`config.mk`:
```
export PLATFORM = asap7
export DESIGN_NAME = fwd_hazard_sb
export DESIGN_NICKNAME = d
export VERILOG_FILES = /design/src/rtl/fwd_hazard_sb.sv
export SDC_FILE = /design/constraint.sdc
export NUM_CORES = 1
export LEC_CHECK = 0
export BUFFER_PORTS_ARGS = -buffer_cell BUFx2_ASAP7_75t_R
export CAP_MARGIN = 20
export CORE_MARGIN = 0.75
export CORE_UTILIZATION = 52
export CORNER = TC
export DETAILED_ROUTE_END_ITERATION = 12
export PLACE_DENSITY = 0.88
export SYNTH_ARGS = -nofsm -noshare
export SYNTH_HDL_FRONTEND = slang
export SYNTH_SLANG_ARGS = --single-unit
```
`constraint.sdc`:
```
# times in ps, capacitances in fF
create_clock -name clk -period 852 [get_ports clk]
set_input_delay 85.2 -clock clk [delete_from_list [all_inputs] [get_ports clk]]
set_output_delay 85.2 -clock clk [all_outputs]
set_load 5 [all_outputs]
```
`src/rtl/fwd_hazard_sb.sv`:
```
// EX-stage forwarding and hazard unit. Each source operand gets its own
// forwarding/hazard lane. A single multi-cycle unit (div/mul) is tracked by
// a one-entry scoreboard with a latency down-counter. The stall output is
// purely combinational, and stalled cycles are counted with saturation.

module fwd_hazard_lane #(
    parameter int XLEN    = 32,
    parameter int RADDR_W = 5
) (
    input  logic [RADDR_W-1:0] rs,
    input  logic               used,
    input  logic [XLEN-1:0]    rf_data,
    input  logic [RADDR_W-1:0] ex_mem_rd,
    input  logic               ex_mem_rwen,
    input  logic               ex_mem_is_load,
    input  logic [XLEN-1:0]    ex_mem_data,
    input  logic [RADDR_W-1:0] mem_wb_rd,
    input  logic               mem_wb_rwen,
    input  logic [XLEN-1:0]    mem_wb_data,
    input  logic               mc_busy,
    input  logic               mc_done,
    input  logic [RADDR_W-1:0] mc_rd_q,
    input  logic [XLEN-1:0]    mc_data,
    output logic [1:0]         sel,
    output logic [XLEN-1:0]    data,
    output logic               hazard
);
    logic ex_hit, wb_hit, mc_hit;

    // Nonzero destination matches; register 0 never forwards or stalls.
    assign ex_hit = ex_mem_rwen && (ex_mem_rd != '0) && (ex_mem_rd == rs);
    assign wb_hit = mem_wb_rwen && (mem_wb_rd != '0) && (mem_wb_rd == rs);
    assign mc_hit = (mc_rd_q != '0) && (mc_rd_q == rs);

    // Priority mux: youngest producer first; a load in EX/MEM has no data yet.
    always_comb begin
        sel  = 2'b00;
        data = rf_data;
        if (ex_hit && !ex_mem_is_load) begin
            sel  = 2'b01;
            data = ex_mem_data;
        end else if (wb_hit) begin
            sel  = 2'b10;
            data = mem_wb_data;
        end else if (mc_done && mc_hit) begin
            sel  = 2'b11;
            data = mc_data;
        end
    end

    // RAW hazards only matter when the instruction actually reads the operand.
    always_comb begin
        hazard = used && ((ex_hit && ex_mem_is_load) || (mc_busy && !mc_done && mc_hit));
    end
endmodule

module fwd_hazard_sb #(
    parameter int XLEN    = 32,
    parameter int RADDR_W = 5,
    parameter int NUM_SRC = 2,
    parameter int LAT_W   = 4,
    parameter int CNT_W   = 32
) (
    input  logic                       clk,
    input  logic                       rst,
    input  logic [NUM_SRC*RADDR_W-1:0] src_rs,
    input  logic [NUM_SRC-1:0]         src_used,
    input  logic [NUM_SRC*XLEN-1:0]    src_rf_data,
    input  logic [RADDR_W-1:0]         ex_mem_rd,
    input  logic                       ex_mem_rwen,
    input  logic                       ex_mem_is_load,
    input  logic [XLEN-1:0]            ex_mem_data,
    input  logic [RADDR_W-1:0]         mem_wb_rd,
    input  logic                       mem_wb_rwen,
    input  logic [XLEN-1:0]            mem_wb_data,
    input  logic                       mc_issue,
    input  logic [RADDR_W-1:0]         mc_rd,
    input  logic [LAT_W-1:0]           mc_lat,
    input  logic [XLEN-1:0]            mc_data,
    output logic [NUM_SRC*2-1:0]       fwd_sel,
    output logic [NUM_SRC*XLEN-1:0]    src_data,
    output logic                       stall,
    output logic                       mc_ready,
    output logic                       mc_done,
    output logic [CNT_W-1:0]           stall_cnt
);
    logic               mc_busy;
    logic [LAT_W-1:0]   mc_cnt;
    logic [RADDR_W-1:0] mc_rd_q;
    logic [NUM_SRC-1:0] lane_haz;
    logic               mc_accept;

    assign mc_done   = mc_busy && (mc_cnt == LAT_W'(1));
    assign mc_ready  = !mc_busy || mc_done;
    assign mc_accept = mc_issue && mc_ready;

    genvar g;
    generate
        for (g = 0; g < NUM_SRC; g++) begin : g_lane
            fwd_hazard_lane #(
                .XLEN    (XLEN),
                .RADDR_W (RADDR_W)
            ) u_lane (
                .rs             (src_rs[g*RADDR_W +: RADDR_W]),
                .used           (src_used[g]),
                .rf_data        (src_rf_data[g*XLEN +: XLEN]),
                .ex_mem_rd      (ex_mem_rd),
                .ex_mem_rwen    (ex_mem_rwen),
                .ex_mem_is_load (ex_mem_is_load),
                .ex_mem_data    (ex_mem_data),
                .mem_wb_rd      (mem_wb_rd),
                .mem_wb_rwen    (mem_wb_rwen),
                .mem_wb_data    (mem_wb_data),
                .mc_busy        (mc_busy),
                .mc_done        (mc_done),
                .mc_rd_q        (mc_rd_q),
                .mc_data        (mc_data),
                .sel            (fwd_sel[g*2 +: 2]),
                .data           (src_data[g*XLEN +: XLEN]),
                .hazard         (lane_haz[g])
            );
        end
    endgenerate

    // Any operand RAW hazard or an issue the busy unit cannot take holds the front end.
    always_comb begin
        stall = (|lane_haz) || (mc_issue && !mc_ready);
    end

    // Scoreboard: a new accepted issue always wins over the retiring op.
    always_ff @(posedge clk) begin
        if (rst) begin
            mc_busy <= 1'b0;
            mc_cnt  <= '0;
            mc_rd_q <= '0;
        end else if (mc_accept) begin
            mc_busy <= 1'b1;
            mc_rd_q <= mc_rd;
            mc_cnt  <= (mc_lat == '0) ? LAT_W'(1) : mc_lat;
        end else if (mc_busy) begin
            mc_cnt <= mc_cnt - LAT_W'(1);
            if (mc_done) mc_busy <= 1'b0;
        end
    end

    // Saturating stall-cycle counter, cleared only by reset.
    always_ff @(posedge clk) begin
        if (rst)                           stall_cnt <= '0;
        else if (stall && stall_cnt != '1) stall_cnt <= stall_cnt + CNT_W'(1);
    end
endmodule

```
==> results.sh, run 1 <==
export IMPL_irDropWorstVdd_mv=0.855
export IMPL_comb_power_share_pct=48.3
export IMPL_cts_setup_buffers=0
export IMPL_cts_sinks=42
export IMPL_vias=8150
export IMPL_die_w_um=13.6
export IMPL_setup_viol=0
export IMPL_internal_power_uw=119
export IMPL_netlist_area_um2=75.6
export IMPL_portBuffers=299
export IMPL_grt_max_degree=43
export IMPL_wl_per_cell_um=2.34
export IMPL_worst_slew_pin_slew_ps=257
export IMPL_initial_core_util_pct=52.8
export IMPL_drt_iter0_drc=242
export IMPL_fin_skew_ps=4.43
export IMPL_grt_pass1_wl_um=3590
export IMPL_ys_ff_latch=42
export IMPL_vias_per_cell=7.84
export IMPL_ys_warnings_count=1
export IMPL_grt_usage_pct=15.3
export IMPL_finalMaxSlewViolations=0
export IMPL_power_density_mw_per_mm2=1930
export IMPL_p_leak_uw=0.0842
export IMPL_h_tree_depth=2
export IMPL_rsz0062_at_grt="false"
export IMPL_cp_required_ps=767
export IMPL_ctsResizeCount=0
export IMPL_ctsHoldBuffers=0
export IMPL_core_um2=143
export IMPL_gp_congestion=0.630
export IMPL_final_layout_size_suffix_gt1_share_pct=57.6
export IMPL_final_cell_mix="299 x BUFx2, 141 x AO21x1, 85 x OA211x2"
export IMPL_crit_slowest_cell="NOR2x1"
export IMPL_grt_ovfl_total=0
export IMPL_syn_inst=703
export IMPL_routed_wl_um=2430
export IMPL_cts_tree="done"
export IMPL_tns_ps=0
export IMPL_grtUsagem3_pct=29.4
export IMPL_relSlewSlack_pct=19.8
export IMPL_hold_viol_final=0
export IMPL_syn_nets=900
export IMPL_nets=1148
export IMPL_diodes=0
export IMPL_power_frac_seq_pct=33.6
export IMPL_hpwl_um=1820
export IMPL_cp_max_fo=34
export IMPL_core_rowCount=44
export IMPL_grt_pass1_vias=7387
export IMPL_die_height_um=13.6
export IMPL_cp_common_cell="AO21x1"
export IMPL_p_sw_uw=66.7
export IMPL_area_growth_pct=27.6
export IMPL_final_common_cell="BUFx2"
export IMPL_hold_path_class="flop to flop"
export IMPL_clockBufferDepth=2
export IMPL_path_clk_slew_ps=28
export IMPL_num_io_pins=300
export IMPL_cts_buffers=5
export IMPL_ant_nets=0
export IMPL_use_m4_pct=5.63
export IMPL_layout_min_cycle_time_ps=667
export IMPL_clock_root_buffer="BUFx4"
export IMPL_drt_pass1_iter_count=4
export IMPL_seq_area_frac_synth_pct=16.2
export IMPL_max_freq_mhz=1500
export IMPL_die_area_um2=184
export IMPL_grt_busiest_layer="M2"
export IMPL_critical_path_cell_chain="AND5x1 > OR5x1 > BUFx3 > NOR2x1 > AO21x1 > OA211x2 > AO21x1 > BUFx2"
export IMPL_critPathLaunchType="flop"
export IMPL_clockPowerShare_pct=18.1
export IMPL_end_kind="primary output"
export IMPL_timing_final_crit_share_pct=78.3
export IMPL_yosysUniqueCellTypes=28
export IMPL_outcome="finished clean"
export IMPL_drc=0
export IMPL_cpPeakStageDelay_ps=116
export IMPL_grt_util_m2_pct=33.0
export IMPL_power_switching_share_pct=35.9
export IMPL_drv_cap=0
export IMPL_total_power_uw=186
export IMPL_syn_area_per_cell_um2=0.108
export IMPL_path_class="flop to primary output"
export IMPL_whs_ps=56.6
export IMPL_arrival_ps=582
export IMPL_insertion_delay_ps=59
export IMPL_post_route_util_pct=67.4
-- routing by layer --
| metal | routed length, um | share of wire (%) |
|---|---|---|
| M7 | 0 | 0 |
| M6 | 3 | 0.12 |
| M5 | 181 | 7.4 |
| M4 | 406 | 17 |
| M3 | 1080 | 44 |
| M2 | 765 | 31 |
-- flip-flops by register name, indices dropped and copies added, names as in the netlist --
register   flops
stall_cnt     32
mc_rd_q        5
mc_cnt         4
mc_busy        1
-- power groups by stage --
stage	registers (uW)	clock network (uW)	logic [uW]
detailed placement	64.9	0	89.3
CTS	62.4	33.6	89.5
global route	62.6	35.3	92.9
floorplan	64.6	0	60.4
global placement	64.9	0	89.0
finish	62.4	33.6	89.9
-- critical path, delay by kind of cell (launching register included) --
kind / cells / cell delay [ps]
AND/OR/NAND/NOR: 3 / 260
AO/OA/AOI/OAI: 3 / 89
buffers and inverters: 2 / 86
flip-flops: 1 / 73
-- area by class of cell --
type	count	area, um^2
Inverter	48	2.13
Clock buffer	5	0.510
Fill cell	855	46.6
Clock inverter	3	0.248
Timing Repair Buffer	306	22.4
Multi-Input combinational cell	548	56.4
Sequential cell	42	12.2
Tap cell	88	2.57
-- synth_stat cells --
cell type | number | area share (%)
OA211x2 | 85 | 13
NOR3x1 | 4 | 0.85
XNOR2x1 | 9 | 2.1
AOI21x1 | 5 | 0.77
AOI221x1 | 1 | 0.27
AOI211x1 | 7 | 1.6
DFFHQNx1 | 42 | 16
OR5x1 | 15 | 2.3
AO21x1 | 141 | 16
BUFx6f | 1 | 0.19
AND3x1 | 14 | 1.6
BUFx2 | 60 | 5.8
OR2x2 | 40 | 4.6
OR3x1 | 51 | 5.9
AO32x1 | 1 | 0.15
OR4x1 | 15 | 2.0
XNOR2x2 | 16 | 3.4
OAI21x1 | 14 | 2.2
AND2x2 | 8 | 0.93
NOR2x1 | 12 | 1.4
XOR2x2 | 5 | 1.1
OA21x2 | 78 | 11
BUFx3 | 4 | 0.46
INVx1 | 46 | 2.7
AND5x1 | 5 | 0.77
NAND2x1 | 17 | 2.0
AND4x1 | 5 | 0.68
INVx2 | 2 | 0.15
-- through the flow --
step	std cells	instance area (um^2)	setup slack, ps
2_1_floorplan	703	75.6	424
3_3_place_gp	1032	95.7	267
3_5_place_dp	1032	95.7	261
4_1_cts	1040	96.5	194
5_1_grt	1040	96.5	165
6_report	1040	96.5	185
-- worst paths after layout --
| check | slack, ps | endpoint | depth (start not counted) | startpoint |
|---|---|---|---|---|
| worst max register to register | 384 | stall_cnt[23] | 9 | mc_rd_q[3] |
| worst min-delay path | 57 | stall_cnt[31] | 1 | stall_cnt[31] |
| worst min register to register | 57 | stall_cnt[31] | 1 | stall_cnt[31] |
| worst max-delay path | 185 | src_data[42] | 8 | mc_rd_q[3] |
-- cells by family after synthesis --
kind of cell           count (synthesis)  share of synthesized area [%]
buffers and inverters                113                           9.26
AO/OA/AOI/OAI                        332                           44.9
XOR/XNOR                              30                           6.54
AND/OR/NAND/NOR                      186                           23.1
flip-flops                            42                           16.2
Power figures use the tool's default switching activity.
==> inputs of run 2 (changes only) <==
Settings changed: CORE_UTILIZATION 52 to 44, PLACE_DENSITY 0.88 to 0.8.
Clock period 852 ps to 560 ps, I/O delays scaled along.
==> results.sh, run 2 (same netlist as run 1, synthesis figures left out) <==
export IMPL_r2r_cells=8
export IMPL_max_freq_mhz=1940
export IMPL_path_class="flop to primary output"
export IMPL_routed_wl_um=2440
export IMPL_drt_pass1_iter_count=4
export IMPL_cts_setup_buffers=0
export IMPL_r2r_end="stall_cnt[23]"
export IMPL_grt_pass1_vias=7278
export IMPL_drv_cap=0
export IMPL_setup_viol=0
export IMPL_hold_start="mc_issue"
export IMPL_clock_root_buffer="BUFx4"
export IMPL_worstHoldEndpoint="mc_busy"
export IMPL_wl_per_cell_um=2.31
export IMPL_final_cell_mix="300 x BUFx2, 141 x AO21x1, 85 x OA211x2"
export IMPL_end_kind="primary output"
export IMPL_top_register="stall_cnt"
export IMPL_num_io_pins=300
export IMPL_clockBufferDepth=2
export IMPL_fin_area_um2=97.6
export IMPL_whs_path_depth=2
export IMPL_relSlewSlack_pct=27.0
export IMPL_die_w_um=14.6
export IMPL_hold_viol_final=0
export IMPL_outcome="finished clean"
export IMPL_grt_ovfl_total=0
export IMPL_fin_skew_ps=4.24
export IMPL_die_area_um2=213
export IMPL_grt_pass1_wl_um=3630
export IMPL_arrival_ps=459
export IMPL_insertion_delay_ps=58
export IMPL_drc=0
export IMPL_irDropWorstVdd_mv=1.29
export IMPL_reg2reg_from="mc_rd_q[2]"
export IMPL_grt_usage_pct=13.1
export IMPL_final_common_cell="BUFx2"
export IMPL_layout_min_cycle_time_ps=515
export IMPL_final_layout_size_suffix_gt1_share_pct=57.9
export IMPL_drt_iter0_drc=197
export IMPL_hpwl_um=1870
export IMPL_wl_m2_um=802
export IMPL_timing_reg2reg_setup_slack_ps=127
export IMPL_largestRegisters="stall_cnt: 32 flops, mc_rd_q: 5 flops, mc_cnt: 4 flops"
export IMPL_finalMaxSlewViolations=0
export IMPL_gp_congestion=0.645
export IMPL_h_tree_depth=2
export IMPL_vias=8218
export IMPL_cts_sinks=42
export IMPL_cts_buffers=5
export IMPL_grt_max_degree=49
export IMPL_nets=1155
export IMPL_ant_nets=0
export IMPL_core_um2=169
export IMPL_die_height_um=14.6
export IMPL_worst_slew_pin_slew_ps=233
export IMPL_initial_core_util_pct=44.6
export IMPL_diodes=0
export IMPL_tns_ps=0
export IMPL_path_clk_slew_ps=24
export IMPL_rsz0062_at_grt="false"
export IMPL_wl_m3_um=1060
export IMPL_cp_max_fo=48
export IMPL_postPlaceCellArea_um2=96.7
export IMPL_ctsHoldBuffers=0
export IMPL_vias_per_cell=7.79
export IMPL_ctsResizeCount=0
export IMPL_area_growth_pct=29.0
export IMPL_timing_final_crit_share_pct=92.0
export IMPL_wl_m4_um=425
export IMPL_cts_tree="done"
export IMPL_critPathLaunchType="flop"
export IMPL_power_density_mw_per_mm2=2970
export IMPL_largest_reg_flops=32
export IMPL_p_leak_uw=0.0862
export IMPL_hold_path_class="input pin to flop"
export IMPL_core_rowCount=48
export IMPL_cp_required_ps=504
export IMPL_portBuffers=299
[run 2: stage by stage]
stage                     util, %  setup WS [ps]  cells  power [uW]  hold slack (ps)
after floorplan                 -            161    703         190             54.9
after global placement       57.1            115   1047         235             56.3
after detailed placement     57.1            113   1047         235             57.4
after CTS                    57.6           48.3   1055         290             26.8
after global routing         57.6           32.8   1055         298             25.9
final                        57.6           44.6   1055         290             28.4
[run 2: power by group]
group | switching, uW | leakage [uW] | internal (uW)
registers | 3.67 | 0.00927 | 91.3
clock network | 31.0 | 0.00110 | 26.6
logic | 65.9 | 0.0759 | 71.3
total | 101 | 0.0862 | 189
[run 2: layout make-up]
cell class	count	area [um^2]
flip-flops and latches	42	12.2
fillers	1002	71.8
inverters	48	2.13
well taps	96	2.80
repair buffers	313	23.1
clock buffers	7	0.787
multi-input cells	548	56.4
clock inverters	1	0.102
[run 2: layer usage]
metal	vias to the layer above	global-route usage (%)	part of all wire, %
M2	4114	30.5	33
M5	0	4.61	6.2
M1	3086	-	-
M6	0	0	0
M7	-	0	0
M3	845	24.9	44
M4	173	3.96	17
[run 2: how the worst max path moves through the flow]
stage,start,endpoint,slack (ps),cells after the start
after floorplan,mc_rd_q[2],src_data[33],161,8
after global placement,mc_rd_q[0],src_data[48],115,8
after detailed placement,mc_rd_q[2],src_data[48],113,8
after CTS,mc_rd_q[2],src_data[33],48,8
after global routing,mc_rd_q[3],src_data[50],33,8
final,mc_rd_q[0],src_data[48],45,8
[run 2: critical path: stages (launching register included)]
cell and delay [ps]:
DFFHQNx1 75, AND5x1 41, OR5x1 64, BUFx3 58
OA21x2 44, AO21x1 22, OA211x2 31, AO21x1 23
BUFx2 28
==> inputs of run 3 (changes only) <==
Settings changed: ABC_CLOCK_PERIOD_IN_PS set to 560, CORE_UTILIZATION 44 to 45, GPL_TIMING_DRIVEN set to 0, SYNTH_HIERARCHICAL set to 1, SYNTH_MINIMUM_KEEP_SIZE set to 0.
==> results.sh, run 3 <==
export IMPL_outcome="finished clean"
export IMPL_grt_pass1_vias=7887
export IMPL_yosysMostFrequentCell="OR3x1"
export IMPL_ys_async_sr_fraction_pct=0
export IMPL_initial_core_util_pct=45.5
export IMPL_finalMaxSlewViolations=0
export IMPL_synthTopCellsByCount="83 x OR3x1, 70 x AND2x2, 64 x OA221x2"
export IMPL_syn_inst=647
export IMPL_core_um2=176
export IMPL_grt_max_degree=13
export IMPL_post_synth_top_area_cell="OA221x2"
export IMPL_ys_warnings_count=34
export IMPL_wl_per_cell_um=2.71
export IMPL_hold_path_class="input pin to flop"
export IMPL_setup_slack_ps=27.0
export IMPL_worst_slew_pin_slew_ps=76.0
export IMPL_drc=0
export IMPL_syn_area_per_cell_um2=0.124
export IMPL_tns_ps=0
export IMPL_num_io_pins=300
export IMPL_insertion_delay_ps=57
export IMPL_ctsResizeCount=0
export IMPL_relSlewSlack_pct=76.3
export IMPL_hold_viol_final=0
export IMPL_top_register="stall_cnt"
export IMPL_cts_tree="done"
export IMPL_die_w_um=14.8
export IMPL_timing_final_crit_share_pct=95.2
export IMPL_drt_pass1_iter_count=4
export IMPL_h_tree_depth=2
export IMPL_largestRegisters="stall_cnt: 32 flops, mc_rd_q: 5 flops, mc_cnt: 4 flops"
export IMPL_portBuffers=299
export IMPL_core_rowCount=49
export IMPL_clockBufferDepth=2
export IMPL_ant_nets=0
export IMPL_hpwl_um=2290
export IMPL_netlist_area_um2=80.0
export IMPL_wl_m3_um=1300
export IMPL_cts_buffers=5
export IMPL_wl_m2_um=951
export IMPL_nets=1150
export IMPL_layout_min_cycle_time_ps=533
export IMPL_critPathLaunchType="flop"
export IMPL_seq_area_frac_synth_pct=15.3
export IMPL_path_class="flop to primary output"
export IMPL_multi_input_area_um2=59.4
export IMPL_final_cell_mix="344 x BUFx2, 83 x OR3x1, 70 x AND2x2"
export IMPL_gp_congestion=0.621
export IMPL_ctsHoldBuffers=0
export IMPL_dp_slack_ps=63.1
export IMPL_arrival_ps=477
export IMPL_p_leak_uw=0.0971
export IMPL_synthTopCellsByArea="OA221x2 19%, DFFHQNx1 15%, OR3x1 9.1%, AO32x1 7.9%, AND2x2 7.7%"
export IMPL_max_freq_mhz=1880
export IMPL_grt_pass1_wl_um=4220
export IMPL_yosys_area_top_type_share_pct=18.7
export IMPL_clock_root_buffer="BUFx4"
export IMPL_synth_main_ff_cell="DFFHQNx1"
export IMPL_cp_max_fo=10
export IMPL_area_growth_pct=31.7
export IMPL_diodes=0
export IMPL_irDropWorstVdd_mv=0.966
export IMPL_ys_ff_latch=42
export IMPL_path_clk_slew_ps=25
export IMPL_end_kind="primary output"
export IMPL_fin_skew_ps=3.54
export IMPL_die_area_um2=220
export IMPL_drv_cap=0
export IMPL_drt_iter0_drc=208
export IMPL_setup_viol=0
export IMPL_regArea_um2=12.2
export IMPL_die_height_um=14.8
export IMPL_power_density_mw_per_mm2=2700
export IMPL_final_layout_size_suffix_gt1_share_pct=59.5
export IMPL_grt_usage_pct=15.0
export IMPL_largest_reg_flops=32
export IMPL_routed_wl_um=2850
export IMPL_vias_per_cell=8.11
export IMPL_cts_setup_buffers=0
export IMPL_postPlaceCellArea_um2=105
export IMPL_fin_area_um2=105
export IMPL_cp_required_ps=504
export IMPL_syn_nets=844
export IMPL_wl_m4_um=437
export IMPL_rsz0062_at_grt="false"
export IMPL_grt_ovfl_total=0
export IMPL_fillers=1012
export IMPL_final_common_cell="BUFx2"
export IMPL_vias=8527
export IMPL_total_power_uw=285
export IMPL_cts_sinks=42
export IMPL_yosysUniqueCellTypes=32
## run 3: cell count changes after synthesis, sizes merged, moves of 53 or more
cell,before,now
AND2,8,70
AO32,1,54
OA211,85,16
AO21,141,30
OA21,78,9
OA221,0,64
## run 3: cells by family (layout without fill, tap and decap cells)
family / Yosys count / after routing / synth area share [%]
XOR/XNOR: 26 / 26 / 5.21
AO/OA/AOI/OAI: 195 / 195 / 37.3
buffers and inverters: 113 / 420 / 10.5
AND/OR/NAND/NOR: 271 / 271 / 31.7
flip-flops: 42 / 42 / 15.3
## run 3: metrics by stage
stage / utilization (%) / hold WS [ps] / instances
3_3_place_gp: 59.6 / 58.9 / 1044
3_5_place_dp: 59.6 / 57.8 / 1044
2_1_floorplan: - / 54.6 / 647
6_report: 60.0 / 25.1 / 1052
5_1_grt: 60.0 / 26.1 / 1052
4_1_cts: 60.0 / 25.0 / 1052
## run 3: final timing paths
| kind | end | start | slack [ps] | depth (start not counted) |
|---|---|---|---|---|
| setup reg to reg | stall_cnt[5] | mc_cnt[0] | 60 | 14 |
| setup / recovery | stall | mc_cnt[0] | 27 | 12 |
| hold reg to reg | stall_cnt[31] | stall_cnt[31] | 59 | 1 |
| hold / removal | mc_busy | mc_issue | 25 | 3 |
## run 3: critical path: stages (launching register included)
cell      delay (ps)
DFFHQNx1          74
INVx1             30
AND5x1            58
BUFx2             43
BUFx2             39
INVx1             13
AND4x1            17
AO21x1            22
AND2x2            20
NOR2x1            13
OA21x2            32
INVx1             22
BUFx2             33
## run 3: area by class of cell
type	count	share of cell area (%)
timing repair buffer	299	20.7
multi-input combinational	492	56.3
clock buffer	7	0.622
sequential	42	11.6
clock inverter	1	0.0692
buffer	59	5.74
inverter	54	2.24
tap	98	2.71
## run 3: where the power goes
part           total, uW  switching [uW]  leakage, uW  internal, uW
clock network       49.2            28.8     0.000810          20.4
registers           93.5            2.16      0.00927          91.3
logic                142            73.7       0.0870          68.3
## run 3: metal layers
| metal | share of wire, % | track usage, % |
|---|---|---|
| M4 | 15 | 6.71 |
| M3 | 46 | 29.6 |
| M2 | 33 | 31.6 |
| M6 | 0 | 0 |
| M5 | 5.8 | 5.24 |
| M7 | 0 | 0 |
